## src/rtl/scad_pkg.sv

```systemverilog
// Op codes, FSM states and the {M,S,CIN} control word shared by every slice of the SCAD ALU chain.
// encode_op maps an operation to that word; reserved codes fall back to PASSA.
package scad_pkg;

    typedef enum logic [3:0] {
        OP_ADD   = 4'd0,
        OP_SUB   = 4'd1,
        OP_INC   = 4'd2,
        OP_DEC   = 4'd3,
        OP_PASSA = 4'd4,
        OP_PASSB = 4'd5,
        OP_AND   = 4'd6,
        OP_OR    = 4'd7,
        OP_XOR   = 4'd8,
        OP_NOTA  = 4'd9,
        OP_ZERO  = 4'd10,
        OP_COUNT = 4'd11,
        OP_RSV12 = 4'd12,
        OP_RSV13 = 4'd13,
        OP_RSV14 = 4'd14,
        OP_RSV15 = 4'd15
    } alu_op_t;

    typedef enum logic [1:0] {
        ST_IDLE,
        ST_EXEC,
        ST_COUNT,
        ST_DONE
    } state_t;

    typedef struct packed {
        logic       m;
        logic [0:3] s;
        logic       cin;
    } alu_ctl_t;

    // Logic-mode ops drive CIN low since the slice ignores it there.
    function automatic alu_ctl_t encode_op(input alu_op_t op);
        alu_ctl_t c;
        c = '{m: 1'b1, s: 4'b1111, cin: 1'b0};
        case (op)
            OP_ADD:   c = '{m: 1'b0, s: 4'b0110, cin: 1'b0};
            OP_SUB:   c = '{m: 1'b0, s: 4'b1001, cin: 1'b1};
            OP_INC:   c = '{m: 1'b0, s: 4'b0000, cin: 1'b1};
            OP_DEC:   c = '{m: 1'b0, s: 4'b1111, cin: 1'b0};
            OP_COUNT: c = '{m: 1'b0, s: 4'b1111, cin: 1'b0};
            OP_PASSA: c = '{m: 1'b1, s: 4'b1111, cin: 1'b0};
            OP_PASSB: c = '{m: 1'b1, s: 4'b1010, cin: 1'b0};
            OP_AND:   c = '{m: 1'b1, s: 4'b1110, cin: 1'b0};
            OP_OR:    c = '{m: 1'b1, s: 4'b1011, cin: 1'b0};
            OP_XOR:   c = '{m: 1'b1, s: 4'b1001, cin: 1'b0};
            OP_NOTA:  c = '{m: 1'b1, s: 4'b0000, cin: 1'b0};
            OP_ZERO:  c = '{m: 1'b1, s: 4'b1100, cin: 1'b0};
            default:  c = '{m: 1'b1, s: 4'b1111, cin: 1'b0};
        endcase
        return c;
    endfunction

endpackage

```

## src/rtl/mc10181.sv

```systemverilog
// Behavioural MC10181 4-bit ALU slice, big-endian (bit 0 = MSB); purely combinational.
// Arithmetic mode computes A + Y + CIN, with S[0]/S[1] selecting ~B/B terms of Y.
module mc10181 (
    input  logic [0:3] a,
    input  logic [0:3] b,
    input  logic [0:3] s,
    input  logic       m,
    input  logic       cin,
    output logic [0:3] f,
    output logic       cout
);

    logic [0:3] y;
    logic [4:0] sum;

    always_comb begin
        y    = (b & {4{s[1]}}) | (~b & {4{s[0]}});
        sum  = {1'b0, a} + {1'b0, y} + {4'b0000, cin};
        f    = sum[3:0];
        cout = sum[4];
        if (m) begin
            cout = 1'b0;
            case (s)
                4'b0000: f = ~a;
                4'b0001: f = ~(a & b);
                4'b0010: f = a | ~b;
                4'b0011: f = 4'b1111;
                4'b0100: f = ~(a | b);
                4'b0101: f = ~b;
                4'b0110: f = ~(a ^ b);
                4'b0111: f = ~a | b;
                4'b1000: f = ~a & b;
                4'b1001: f = a ^ b;
                4'b1010: f = b;
                4'b1011: f = a | b;
                4'b1100: f = 4'b0000;
                4'b1101: f = a & ~b;
                4'b1110: f = a & b;
                default: f = a;
            endcase
        end
    end

endmodule

```

## src/rtl/scad_alu_ctl.sv

```systemverilog
// SCAD ALU controller: encodes ops onto a 3-slice mc10181 chain, registers results, runs COUNT loop.
// Result 2 clk after accept (COUNT: 2 + decrements); req_ready high only in IDLE.
module scad_alu_ctl
    import scad_pkg::*;
#(
    parameter int W      = 10,
    parameter int MAXCNT = 1023
) (
    input  logic         clk,
    input  logic         reset,
    input  logic         req_valid,
    output logic         req_ready,
    input  logic [3:0]   req_op,
    input  logic [0:W-1] req_a,
    input  logic [0:W-1] req_b,
    output logic         res_valid,
    output logic [0:W-1] res_f,
    output logic         res_sign,
    output logic         res_cout,
    output logic         res_err,
    output logic         step
);

    localparam int CW = $clog2(MAXCNT + 1);

    state_t        state;
    logic [3:0]    op_q;
    logic [0:W-1]  a_q;
    logic [0:W-1]  b_q;
    logic [CW-1:0] iter_q;

    alu_ctl_t     ctl;
    logic [0:3]   lo_a, lo_b, mi_a, mi_b, hi_a, hi_b;
    logic [0:3]   lo_f, mi_f, hi_f;
    logic         lo_co, mi_co, hi_co;
    logic [0:W-1] alu_f;
    logic         alu_sign;
    logic         alu_cout;
    logic         rsv_op;

    assign req_ready = (state == ST_IDLE);
    assign rsv_op    = (op_q[3:2] == 2'b11);

    // The top slice carries {0, A0, A0, A1}: bit 1 is the true sign and bit 0 sees
    // the W-bit carry when Y's leading bit is 0, otherwise that carry shows on COUT.
    always_comb begin
        ctl      = encode_op((state == ST_COUNT) ? OP_DEC : alu_op_t'(op_q));
        lo_a     = a_q[6:9];
        lo_b     = b_q[6:9];
        mi_a     = a_q[2:5];
        mi_b     = b_q[2:5];
        hi_a     = {1'b0, a_q[0], a_q[0], a_q[1]};
        hi_b     = {1'b0, b_q[0], b_q[0], b_q[1]};
        alu_f    = {hi_f[2:3], mi_f, lo_f};
        alu_sign = hi_f[1];
        alu_cout = ~ctl.m & (ctl.s[0] ? hi_co : hi_f[0]);
    end

    mc10181 u_lo (
        .a    (lo_a),
        .b    (lo_b),
        .s    (ctl.s),
        .m    (ctl.m),
        .cin  (ctl.cin),
        .f    (lo_f),
        .cout (lo_co)
    );

    mc10181 u_mid (
        .a    (mi_a),
        .b    (mi_b),
        .s    (ctl.s),
        .m    (ctl.m),
        .cin  (lo_co),
        .f    (mi_f),
        .cout (mi_co)
    );

    mc10181 u_top (
        .a    (hi_a),
        .b    (hi_b),
        .s    (ctl.s),
        .m    (ctl.m),
        .cin  (mi_co),
        .f    (hi_f),
        .cout (hi_co)
    );

    always_ff @(posedge clk or posedge reset) begin
        if (reset) begin
            state     <= ST_IDLE;
            op_q      <= 4'd0;
            a_q       <= '0;
            b_q       <= '0;
            iter_q    <= '0;
            res_valid <= 1'b0;
            res_f     <= '0;
            res_sign  <= 1'b0;
            res_cout  <= 1'b0;
            res_err   <= 1'b0;
            step      <= 1'b0;
        end else begin
            res_valid <= 1'b0;
            step      <= 1'b0;
            case (state)
                ST_IDLE: begin
                    if (req_valid) begin
                        op_q    <= req_op;
                        a_q     <= req_a;
                        b_q     <= req_b;
                        iter_q  <= '0;
                        res_err <= 1'b0;
                        state   <= (req_op == OP_COUNT) ? ST_COUNT : ST_EXEC;
                    end
                end
                ST_EXEC: begin
                    res_f     <= alu_f;
                    res_sign  <= alu_sign;
                    res_cout  <= alu_cout;
                    res_err   <= rsv_op;
                    res_valid <= 1'b1;
                    state     <= ST_DONE;
                end
                ST_COUNT: begin
                    if (a_q[0]) begin
                        res_f     <= a_q;
                        res_sign  <= 1'b1;
                        res_cout  <= 1'b0;
                        res_valid <= 1'b1;
                        state     <= ST_DONE;
                    end else begin
                        a_q    <= alu_f;
                        step   <= 1'b1;
                        iter_q <= iter_q + 1'b1;
                        // Safety stop: report whatever the count reached.
                        if (iter_q == CW'(MAXCNT - 1)) begin
                            res_f     <= alu_f;
                            res_sign  <= alu_sign;
                            res_cout  <= 1'b0;
                            res_err   <= 1'b1;
                            res_valid <= 1'b1;
                            state     <= ST_DONE;
                        end
                    end
                end
                ST_DONE: state <= ST_IDLE;
                default: state <= ST_IDLE;
            endcase
        end
    end

endmodule

```

## config.mk

```make
export PLATFORM = ihp-sg13g2
export DESIGN_NAME = scad_alu_ctl
export DESIGN_NICKNAME = d
export VERILOG_FILES = /design/src/rtl/scad_pkg.sv /design/src/rtl/mc10181.sv /design/src/rtl/scad_alu_ctl.sv
export SDC_FILE = /design/constraint.sdc
export NUM_CORES = 1
export LEC_CHECK = 0
export ABC_AREA = 1
export BUFFER_PORTS_ARGS = -buffer_cell sg13g2_buf_2
export CAP_MARGIN = 15
export CORE_MARGIN = 22
export CORE_UTILIZATION = 54
export DETAILED_ROUTE_END_ITERATION = 7
export GPL_ROUTABILITY_DRIVEN = 0
export PLACE_DENSITY = 0.89
export SETUP_SLACK_MARGIN = 0.1
export SYNTH_ARGS = -nofsm -noshare
export SYNTH_HDL_FRONTEND = slang
export SYNTH_SLANG_ARGS = --single-unit
```

## constraint.sdc

```tcl
create_clock -name clk -period 2 [get_ports clk]
set_input_delay 0.5 -clock clk [delete_from_list [all_inputs] [get_ports clk]]
set_output_delay 0.5 -clock clk [all_outputs]
set_load 0.005 [all_outputs]
```

==> results by group, run 1 <==
Timing
  – Normalized max-slew margin: 0.8610
  – Least-Margin Pin Slew: 0.3484 ns
  – Fin Clk Skew: 0.009095 ns
  – RSZ-0062 raised after global routing: true
  – Max-fanout violation count: 0
  – Final period util: 1.106
  – Slew Viols, Final: 0
  – Fmax: 0.4521 GHz
  – Min cycle time layout: 2.212 ns
  – WHS: 0.2928 ns
  – Final setup fails: 13
  – Final-report hold violation count: 0
  – Setup slack after layout: -0.2120 ns

Synth
  – Mapped Area: 6381 um2
  – Syn Area/Cell: 12.94 um2
  – Gate Count Post-Synth: 493
  – Commonest cells in the synthesized netlist: nand2_1 (70), inv_1 (62), o21ai_1 (54)
  – Synth warn: 1
  – Yosys top cell area share: 0.3916
  – Largest area contributor in the netlist: dfrbpq_1
  – Syn nets: 520
  – Sequential element share of the synthesized area: 0.3916
  – Ranking of synthesized cells by area: dfrbpq_1 (39%), nand2_1 (8.0%), o21ai_1 (7.7%), a21oi_1 (7.3%), nor2_1 (5.7%)
  – Library cells used by synthesis: 32
  – Ys flop type: dfrbpq_1
  – Most frequent cell after synthesis: nand2_1
  – Seq cells post-synth: 51

GRT
  – Congestion Overflow GR: 0
  – Largest net degree at the start of global routing: 9
  – Vias in the first global route: 3604
  – Most used routing layer: Metal2
  – Initial antenna violation count: 0
  – Grt Metal3 use: 0.1194
  – Metal2 Resource Use GR: 0.2157
  – Metal4 Use GR: 0.007857
  – All-layer global routing usage: 0.08251
  – First-pass GRT wire length: 22.36 mm

Run
  – Total of max-cap violations: 0

Place
  – Placed cell area: 6846 um2
  – Post-place setup slack: -0.07802 ns
  – Detailed Place HPWL: 11.00 mm
  – Port bufs: 42

Critical path
  – Crit. End Element: flip-flop
  – Critical path buffers and inverters: 10
  – Largest stage delay, worst path: 0.21 ns
  – Critical R2R Launch: state[0]$_DFFE_PP0P_
  – CP max stage cell: dfrbpq_2
  – FF-to-FF setup slack: -0.21 ns
  – CP Cell Sequence: buf_2, nor2_2, nor3_2, nor2b_2, nand2_2, nand3_1, buf_1, buf_1, nand3_1, nor2b_2, nand2_2, nand3_1, buf_1, buf_1, buf_1, buf_2, buf_2, buf_1, buf_1, nor2b_1, o21ai_1, a21oi_1, o21ai_1, o21ai_1
  – RR Endpoint: res_f[6]$_DFFE_PP0P_
  – Critical Path RT: 2.11 ns
  – Critical Path AT: 2.32 ns
  – CP Max Fanout: 3
  – CP Launch Type: flip-flop
  – Critical path's top delay family: simple AND/OR/NAND/NOR gates
  – CP most frequent cell: buf_1
  – WS Path Type: flip-flop to flip-flop
  – R2r worst-path depth: 24

Final layout
  – Final core occ: 0.6342
  – Share of cells above drive strength 1: 0.1730
  – ANT cells: 0
  – Fin nets: 623
  – Area grow syn2layout: 14.10%
  – Design Area, Final: 7281 um2

Clock tree
  – CTS tree: built
  – H-Tree Depth: 3
  – Total CTS buffers: 9
  – Worst-path clk slew: 0.05 ns
  – CTS Buffer Depth: 2
  – Sink Count: 51
  – Clk root buf: buf_4
  – Hold_buf cts: 0
  – Clock latency on the worst-skew pair: 0.24 ns

Floorplan
  – Die footprint: 23320 um2
  – Die Y: 152.7 um
  – Core Region: 11480 um2
  – # IOs: 43
  – Row cnt: 28
  – Well Taps: 0
  – Initial core utilization: 0.5558
  – DIE WIDTH: 152.7 um

Power
  – Lkg Pwr: 303.5 nW
  – Switching pwr: 0.0002498 W
  – Cell-internal power: 0.001515 W
  – Logic pwr share: 0.021
  – Peak supply drop: 3.187 mV
  – Sw frac: 0.1415
  – P per Cell Area: 242.5 nW/um2
  – Clk pwr share: 0.235
  – Register share of total power: 0.744
  – Total chip power: 0.001765 W

Hold path
  – Hold Crit Endpoint: iter_q[9]$_DFFE_PP0P_
  – Hold path depth: 1
  – Hold Path Class: flip-flop to flip-flop
  – Min-delay src: iter_q[9]$_DFFE_PP0P_

Routing
  – WL per Instance: 23.92 um
  – Antenna-violating nets left: 0
  – WL final: 14.38 mm
  – Metal3 WL post-DR: 5.799 mm
  – Vias: 3863
  – Initial DRC Count: 425
  – Detailed-route vias per instance: 6.428
  – Pre-Repair DR Iteration Count: 5
  – DRC: 0
  – Metal2 wire length: 6.940 mm
  – Wire length on Metal4: 1.596 mm

Outcome
  – Violated checks: negative setup slack
  – Outcome: complete, but fails checks
-- worst max-delay path by stage --
| stage | endpoint | start | cells past startpoint |
|---|---|---|---|
| final | res_f[6]$_DFFE_PP0P_ | state[0]$_DFFE_PP0P_ | 24 |
| after global routing | a_q[0]$_DFFE_PP0P_ | state[0]$_DFFE_PP0P_ | 26 |
| after CTS | a_q[0]$_DFFE_PP0P_ | op_q[0]$_DFFE_PP0P_ | 25 |
| after detailed placement | a_q[0]$_DFFE_PP0P_ | state[0]$_DFFE_PP0P_ | 29 |
| after global placement | a_q[0]$_DFFE_PP0P_ | op_q[3]$_DFFE_PP0P_ | 26 |
| after floorplan | a_q[0]$_DFFE_PP0P_ | op_q[0]$_DFFE_PP0P_ | 26 |
-- power by group through the flow --
stage	clock (W)	sequential (W)	combinational, W
4_1_cts	0.000425	0.00131	0.0000372
5_1_grt	0.000462	0.00131	0.0000405
3_5_place_dp	0	0.00133	0.0000371
2_1_floorplan	0	0.00133	0.0000105
3_3_place_gp	0	0.00133	0.0000362
6_report	0.000414	0.00131	0.0000371
-- sequential cells by signal, summed over array words and instances, names as in the netlist --
register   count
res_f         10
iter_q        10
res_valid      1
b_q           10
op_q           4
res_sign       1
a_q           10
res_err        1
step           1
state          2
res_cout       1
-- cells in the final DEF, fill, tap and decap left out --
| cell | synthesis | final |
|---|---|---|
| a21o_1 | 5 | 5 |
| a21oi_1 | 51 | 50 |
| a21oi_2 | 1 | 2 |
| a22oi_1 | 15 | 15 |
| and2_1 | 3 | 2 |
| and2_2 | 0 | 1 |
| and3_1 | 2 | 2 |
| and4_1 | 1 | 1 |
| buf_1 | 17 | 72 |
| buf_2 | 3 | 48 |
| buf_4 | 3 | 9 |
| buf_8 | 3 | 1 |
| dfrbpq_1 | 51 | 45 |
| dfrbpq_2 | 0 | 6 |
| inv_1 | 62 | 64 |
| inv_2 | 1 | 2 |
| inv_4 | 1 | 3 |
| mux2_1 | 6 | 6 |
| nand2_1 | 70 | 63 |
| nand2_2 | 18 | 25 |
| nand2b_1 | 8 | 8 |
| nand3_1 | 29 | 29 |
| nand3b_1 | 3 | 3 |
| nand4_1 | 8 | 8 |
| nor2_1 | 50 | 49 |
| nor2_2 | 2 | 3 |
| nor2b_1 | 5 | 4 |
| nor2b_2 | 2 | 3 |
| nor3_1 | 5 | 4 |
| nor3_2 | 0 | 1 |
| nor4_1 | 2 | 2 |
| o21ai_1 | 54 | 54 |
| xnor2_1 | 5 | 5 |
| xor2_1 | 6 | 6 |
-- logic make-up (layout without fill, tap and decap cells) --
logic type	count (synthesis)	after routing	synth area share
XOR/XNOR	11	11	0.02502
buffers and inverters	91	199	0.1044
AO/OA/AOI/OAI	126	126	0.1870
AND/OR/NAND/NOR	208	208	0.2750
flip-flops	51	51	0.3916
multiplexers	6	6	0.01706
-- what timing repair did --
item | CTS | global route
resized for setup | 16 | 9
endpoints found under the hold margin | 0 | 0
endpoints found under the setup margin | 8 | 16
pin swaps | 7 | 6
setup buffers | 22 | 5
-- layer usage --
layer,part of all wire,vias to the layer above
Metal1,-,1877
Metal2,0.48,1716
Metal3,0.40,265
Metal4,0.11,5
Metal5,0.0026,-
-- per-stage QoR --
stage / TNS, ns / instances
after floorplan: 0 / 493
after global placement: 0 / 558
after detailed placement: -0.2041 / 558
after CTS: -0.07151 / 596
after global routing: -3.508 / 601
final: -2.030 / 601
-- layout make-up --
class                   instances  area, um2
clock inverters                 5      27.22
inverters                      64      368.3
clock buffers                  11      145.2
fillers                       592       4200
flip-flops and latches         51       2509
repair buffers                119      967.1
multi-input cells             351       3264
No activity file was read; power rests on OpenSTA's default activity.
==> run 2: changes to the inputs <==
--- a/config.mk
+++ b/config.mk
@@ -9,11 +9,13 @@
 export BUFFER_PORTS_ARGS = -buffer_cell sg13g2_buf_2
 export CAP_MARGIN = 15
 export CORE_MARGIN = 22
-export CORE_UTILIZATION = 54
+export CORE_UTILIZATION = 56
 export DETAILED_ROUTE_END_ITERATION = 7
 export GPL_ROUTABILITY_DRIVEN = 0
-export PLACE_DENSITY = 0.89
+export HOLD_SLACK_MARGIN = 0.05
+export PLACE_DENSITY = 0.9
 export SETUP_SLACK_MARGIN = 0.1
 export SYNTH_ARGS = -nofsm -noshare
 export SYNTH_HDL_FRONTEND = slang
+export SYNTH_HIERARCHICAL = 1
 export SYNTH_SLANG_ARGS = --single-unit
==> run 2 against run 1 <==
The run still ends with negative setup slack unresolved; fmax down 27%; final cell count up 85%; clock skew up 0.015 ns; non-clock buffer count up 211; sequential share of layout area down 13 points; die area up 22%; critical path type unchanged; highest routed layer unchanged.
==> results by group, run 2 <==
Outcome
  – Outcome: complete, but fails checks
  – Violated checks: negative setup slack

Hold path
  – Min-delay src: res_f[9]$_DFFE_PP0P_
  – Hold Path Class: flip-flop to flip-flop
  – Hold path depth: 2 (+1)
  – Hold Crit Endpoint: res_f[9]$_DFFE_PP0P_

Timing
  – Final period util: 1.522 (+0.4162)
  – Max-fanout violation count: 0 (unchanged)
  – Min cycle time layout: 3.044 ns (+0.8324 ns)
  – Setup_tns: -16.42 ns (-14.39 ns)
  – Final setup fails: 22 (+9)
  – Least-Margin Pin Slew: 0.3306 ns (-0.01784 ns)
  – Normalized max-slew margin: 0.8682 (+0.007115)
  – Slew Viols, Final: 0 (unchanged)
  – Final-report hold violation count: 0 (unchanged)
  – RSZ-0062 raised after global routing: true
  – Fmax: 0.3285 GHz (-27%)
  – Setup slack after layout: -1.044 ns (-0.8324 ns)
  – Fin Clk Skew: 0.02435 ns (+0.01526 ns)

Floorplan
  – # IOs: 43 (unchanged)
  – Well Taps: 0 (unchanged)
  – Die footprint: 28550 um2 (+22%)
  – Row cnt: 32 (+14%)
  – Core Region: 15100 um2 (+31%)
  – Die Y: 169.0 um (+11%)
  – DIE WIDTH: 169.0 um (+11%)
  – Initial core utilization: 0.5794 (+0.02366)

Synth
  – Simple-gate portion of the synthesized area: 0.3709 (+0.09595)
  – Synth warn: 6 (+5)
  – Largest family of logic cells by synthesized area: simple AND/OR/NAND/NOR gates
  – Ys flop type: dfrbpq_1
  – Mapped Area: 8747 um2 (+37%)
  – Most frequent cell after synthesis: nand2_1
  – Sequential element share of the synthesized area: 0.2857 (-0.1059)
  – Yosys top cell area share: 0.2857 (-0.1059)
  – Library cells used by synthesis: 32 (unchanged)
  – Syn Area/Cell: 11.36 um2 (-12%)
  – Largest area contributor in the netlist: dfrbpq_1
  – Compound-Gate Fraction of Synth Area: 0.1932 (+0.006208)
  – Seq cells post-synth: 51 (unchanged)
  – Ranking of synthesized cells by area: dfrbpq_1 (29%), nand2_1 (12%), o21ai_1 (9.8%), inv_1 (6.6%), nor2_1 (6.5%)
  – Mux contribution to synthesized area: 0.02075 (+0.003683)
  – Xor and xnor area share after synthesis: 0.02489 (-0.0001295)
  – Commonest cells in the synthesized netlist: nand2_1 (143), inv_1 (106), o21ai_1 (94)
  – Gate Count Post-Synth: 770 (+56%)

Critical path
  – Critical Path RT: 2.15 ns (+0.04 ns)
  – Critical R2R Launch: state[0]$_DFFE_PP0P_
  – CP Max Fanout: 5 (+2)
  – CP most frequent cell: nand2_2
  – RR Endpoint: res_cout$_DFFE_PP0P_
  – FF-to-FF setup slack: -1.04 ns (-0.83 ns)
  – R2r worst-path depth: 34 (+42%)
  – WS Path Type: flip-flop to flip-flop
  – Critical Path AT: 3.20 ns (+0.88 ns)
  – CP Launch Type: flip-flop
  – CP max stage cell: dfrbpq_2
  – Largest stage delay, worst path: 0.20 ns (about the same)
  – Critical path buffers and inverters: 4 (-6)
  – Crit. End Element: flip-flop
  – Critical path's top delay family: simple AND/OR/NAND/NOR gates

Routing
  – Detailed-route vias per instance: 6.823 (+6.2%)
  – WL per Instance: 28.09 um (+17%)
  – WL final: 31.16 mm (+120%)
  – Pre-Repair DR Iteration Count: 5 (unchanged)
  – Antenna-violating nets left: 0 (unchanged)
  – DRC: 0 (unchanged)
  – Vias: 7567 (+96%)
  – Initial DRC Count: 960 (+130%)

Clock tree
  – Total CTS buffers: 9 (unchanged)
  – H-Tree Depth: 3 (unchanged)
  – Worst-path clk slew: 0.07 ns (+0.02 ns)
  – Clk root buf: buf_4
  – Clock latency on the worst-skew pair: 0.27 ns (+0.03 ns)
  – Sink Count: 51 (unchanged)
  – CTS tree: built
  – CTS Buffer Depth: 2 (unchanged)

Final layout
  – Share of cells above drive strength 1: 0.1966 (+0.02353)
  – Area grow syn2layout: 33.62%
  – Commonest non-fill, non-tap cells in the layout: buf_1 (239), nand2_1 (128), inv_1 (104)
  – ANT cells: 0 (unchanged)
  – Design Area, Final: 11690 um2 (+61%)
  – Layout Cells excl Fill: 1109 (+85%)
  – Most common cell after layout, fill and taps aside: buf_1
  – Final core occ: 0.7743 (+0.1401)
  – Fin nets: 1131 (+82%)

GRT
  – Vias in the first global route: 6402 (+78%)
  – First-pass GRT wire length: 42.11 mm (+88%)
  – All-layer global routing usage: 0.1289 (+0.04636)
  – Largest net degree at the start of global routing: 9 (unchanged)
  – Initial antenna violation count: 0 (unchanged)
  – Congestion Overflow GR: 0 (unchanged)

Place
  – Port bufs: 42 (unchanged)
  – Placed cell count: 999 (+79%)
  – Detailed Place HPWL: 17.62 mm (+60%)
  – Placed cell area: 10520 um2 (+54%)

Run
  – Total of max-cap violations: 0 (unchanged)
run 2: cells by family (layout without fill, tap and decap cells):
group                     Yosys count  count (layout)
and+or+nand+nor                   382             382
AOI/OAI and AO/OA                 178             178
buffers and inverters             133             462
xor gates and xnor gates           15              15
DFF                                51              51
muxes                              10              10
other                               1              11
run 2: layout make-up:
class / count / area (um2)
clock buffer: 11 / 145.2
clock inverter: 5 / 27.22
fill: 642 / 3407
inverter: 116 / 694.9
multi-input combinational: 585 / 5552
sequential: 51 / 2500
tie: 11 / 79.83
timing repair buffer: 330 / 2689
run 2: worst max-delay path by stage:
stage | start | to | slack [ns] | cells past startpoint
after floorplan | state[0]$_DFFE_PP0P_ | res_cout$_DFFE_PP0P_ | -0.67 | 33
after global placement | state[0]$_DFFE_PP0P_ | res_cout$_DFFE_PP0P_ | -0.41 | 31
after detailed placement | state[0]$_DFFE_PP0P_ | a_q[0]$_DFFE_PP0P_ | -0.59 | 30
after CTS | state[0]$_DFFE_PP0P_ | a_q[0]$_DFFE_PP0P_ | -0.46 | 28
after global routing | state[0]$_DFFE_PP0P_ | res_cout$_DFFE_PP0P_ | -1.13 | 34
final | state[0]$_DFFE_PP0P_ | res_cout$_DFFE_PP0P_ | -1.04 | 34
run 2: worst reg2reg max path: cells and delay by family, from the launching register on:
| kind | cells | stage delay [ns] |
|---|---|---|
| and+or+nand+nor | 24 | 1.78 |
| AOI/OAI and AO/OA | 6 | 0.65 |
| buffers and inverters | 4 | 0.33 |
| DFF | 1 | 0.20 |
run 2: metrics by stage:
stage	worst slack, ns	hold slack (ns)
after floorplan	-0.6698	0.2617
after global routing	-1.132	0.3144
after CTS	-0.4634	0.2968
final	-1.044	0.3000
after global placement	-0.4111	0.2719
after detailed placement	-0.5928	0.2810
run 2: timing repair:
| action | in CTS | in global routing |
|---|---|---|
| pin swaps | 21 | 27 |
| hold buffers | 0 | 0 |
| setup endpoints to repair | 22 | 22 |
| setup buffers | 75 | 19 |
| hold endpoints to repair | 0 | 0 |
| resized for setup | 39 | 40 |
run 2: layer usage:
| layer | part of all wire | vias to the layer above | routed length, um | GRT usage |
|---|---|---|---|---|
| Metal2 | 0.41 | 3364 | 12800 | 0.3322 |
| Metal3 | 0.36 | 942 | 11090 | 0.1659 |
| Metal5 | 0.0033 | - | 103 | 0.0006162 |
| Metal4 | 0.23 | 23 | 7160 | 0.04238 |
| Metal1 | - | 3238 | - | - |
Power of run 2 is not shown: default switching activity piles up to over one toggle a cycle in this logic, so the estimate is an artifact.
==> run 3: changes to the inputs <==
--- a/config.mk
+++ b/config.mk
@@ -14,7 +14,7 @@
 export GPL_ROUTABILITY_DRIVEN = 0
 export HOLD_SLACK_MARGIN = 0.05
 export PLACE_DENSITY = 0.9
-export SETUP_SLACK_MARGIN = 0.1
+export SETUP_SLACK_MARGIN = 0.02
 export SYNTH_ARGS = -nofsm -noshare
 export SYNTH_HDL_FRONTEND = slang
 export SYNTH_HIERARCHICAL = 1
==> run 3 against run 2 <==
The run still ends with negative setup slack unresolved; critical path depth decreased by 2; register-to-register slack about the same; first-iteration DRC count shrank 16%; global-route usage shrank 0.22 points; worst hold slack lost 0.0066 ns; final cell count fell by 5.0%; clock skew down 0.0098 ns; fmax grew 0.46%; sequential share of layout area increased by 0.51 points; setup slack gained 0.014 ns; die area is the same; critical path type unchanged.
==> results by group, run 3 (synthesis gave the netlist of run 2 again) <==
Timing
  – Fmax: 0.3300 GHz (+0.46%)
  – Final-report hold violation count: 0 (unchanged)
  – Max-fanout violation count: 0 (unchanged)
  – Min cycle time layout: 3.031 ns (-0.01383 ns)
  – Slew Viols, Final: 0 (unchanged)
  – RSZ-0062 raised after global routing: true
  – Least-Margin Pin Slew: 0.2955 ns (-0.03507 ns)
  – Normalized max-slew margin: 0.8821 (+0.01399)
  – Fin Clk Skew: 0.01455 ns (-0.009803 ns)
  – Final setup fails: 22 (unchanged)
  – Setup slack after layout: -1.031 ns (+0.01383 ns)
  – Final period util: 1.515 (-0.006915)

Critical path
  – CP Launch Type: flip-flop
  – CP max stage cell: dfrbpq_2
  – Critical R2R Launch: state[0]$_DFFE_PP0P_
  – Largest stage delay, worst path: 0.21 ns (about the same)
  – Critical Path AT: 3.16 ns (-0.04 ns)
  – WS Path Type: flip-flop to flip-flop
  – Critical path's top delay family: simple AND/OR/NAND/NOR gates
  – CP Max Fanout: 6 (+1)
  – Crit. End Element: flip-flop
  – CP startpoint: state[0]$_DFFE_PP0P_
  – Critical path buffers and inverters: 3 (-1)
  – Critical Path RT: 2.13 ns (-0.02 ns)

Final layout
  – Commonest non-fill, non-tap cells in the layout: buf_1 (191), nand2_1 (119), inv_1 (103)
  – Share of cells above drive strength 1: 0.2173 (+0.02069)
  – Most common cell after layout, fill and taps aside: buf_1
  – ANT cells: 0 (unchanged)
  – Register area: 2500 um2 (unchanged)
  – Fillcell total: 637 (-0.78%)
  – Area grow syn2layout: 30.49%
  – Final core occ: 0.7561 (-0.01815)
  – Area of the multi-input gates: 5645 um2 (+1.7%)
  – Fin nets: 1078 (-4.7%)

Clock tree
  – CTS Buffer Depth: 2 (unchanged)
  – Sink Count: 51 (unchanged)
  – H-Tree Depth: 3 (unchanged)
  – Worst-path clk slew: 0.06 ns (about the same)
  – Clock latency on the worst-skew pair: 0.25 ns (-0.02 ns)
  – CTS tree: built
  – Clk root buf: buf_4
  – Total CTS buffers: 9 (unchanged)

Hold path
  – Hold Path Class: flip-flop to flip-flop
  – Min-delay src: iter_q[7]$_DFFE_PP0P_

Routing
  – DRC: 0 (unchanged)
  – Antenna-violating nets left: 0 (unchanged)
  – Metal3 WL post-DR: 10.53 mm (-5.0%)
  – Initial DRC Count: 806 (-16%)
  – Detailed-route vias per instance: 6.919 (+1.4%)
  – WL final: 29.08 mm (-6.7%)
  – Metal2 wire length: 12.01 mm (-6.2%)
  – Vias: 7293 (-3.6%)
  – Max Used Layer: Metal5
  – Wire length on Metal4: 6.412 mm (-10%)
  – Pre-Repair DR Iteration Count: 5 (unchanged)
  – WL per Instance: 27.59 um (-1.8%)

Outcome
  – Outcome: complete, but fails checks
  – Violated checks: negative setup slack

GRT
  – Initial antenna violation count: 0 (unchanged)
  – First-pass GRT wire length: 42.00 mm (-0.26%)
  – Largest net degree at the start of global routing: 9 (unchanged)
  – All-layer global routing usage: 0.1266 (-0.002247)
  – Vias in the first global route: 6396 (-0.094%)
  – Congestion Overflow GR: 0 (unchanged)

Run
  – Total of max-cap violations: 0 (unchanged)

Floorplan
  – Row cnt: 32 (unchanged)
  – Die footprint: 28550 um2 (unchanged)
  – Die Y: 169.0 um (unchanged)
  – # IOs: 43 (unchanged)
  – Well Taps: 0 (unchanged)
  – Initial core utilization: 0.5794 (unchanged)
  – DIE WIDTH: 169.0 um (unchanged)
  – Core Region: 15100 um2 (unchanged)

Place
  – Post-place setup slack: -0.6019 ns (-0.009063 ns)
  – Port bufs: 42 (unchanged)
  – Detailed Place HPWL: 17.23 mm (-2.2%)
-- run 3: repair_timing --
item | CTS | global route
pin swaps | 31 | 35
gates resized for setup | 58 | 32
setup buffers | 36 | 30
endpoints found under the setup margin | 22 | 22
hold endpoints to repair | 0 | 0
hold buffers | 0 | 0
-- run 3: final timing paths --
check                                        endpoint  cells after the start  slack, ns
worst max-delay path             res_sign$_DFFE_PP0P_                     32      -1.03
worst min-delay path            iter_q[7]$_DFFE_PP0P_                      2       0.29
worst max register to register   res_sign$_DFFE_PP0P_                     32      -1.03
worst min register to register  iter_q[7]$_DFFE_PP0P_                      2       0.29
max in group asynchronous        res_f[6]$_DFFE_PP0P_                      4       0.93
min in group asynchronous        res_f[0]$_DFFE_PP0P_                      2       0.57
-- run 3: worst reg2reg max path: cells and delay by family (launching register included) --
kind / cells / stage delay (ns)
and+or+nand+nor: 20 / 1.62
AOI/OAI and AO/OA: 7 / 0.67
buffers and inverters: 3 / 0.22
xor gates and xnor gates: 2 / 0.22
DFF: 1 / 0.21
-- run 3: cell type report --
class / instances / area share
clock buffers: 9 / 0.01144
clock inverters: 5 / 0.002384
inverters: 116 / 0.06168
multi-input cells: 585 / 0.4945
flip-flops and latches: 51 / 0.2190
tie cells: 11 / 0.006994
repair buffers: 277 / 0.2039
-- run 3: per-stage QoR --
stage | setup TNS, ns | std cells | cell area, um2 | hold slack [ns]
after floorplan | -4.307 | 780 | 8898 | 0.2617
after global placement | -3.519 | 988 | 10430 | 0.2718
after detailed placement | -5.630 | 988 | 10430 | 0.2771
after CTS | -4.363 | 1034 | 11120 | 0.2888
after global routing | -14.44 | 1054 | 11410 | 0.3093
final | -12.23 | 1054 | 11410 | 0.2934
-- run 3: layer usage --
metal   vias to the layer above  GRT usage
Metal2                     3234     0.3194
Metal4                       28    0.03730
Metal1                     3137          -
Metal3                      894     0.1723
Metal5                        -          0
Power of run 3 is left out for the same reason.
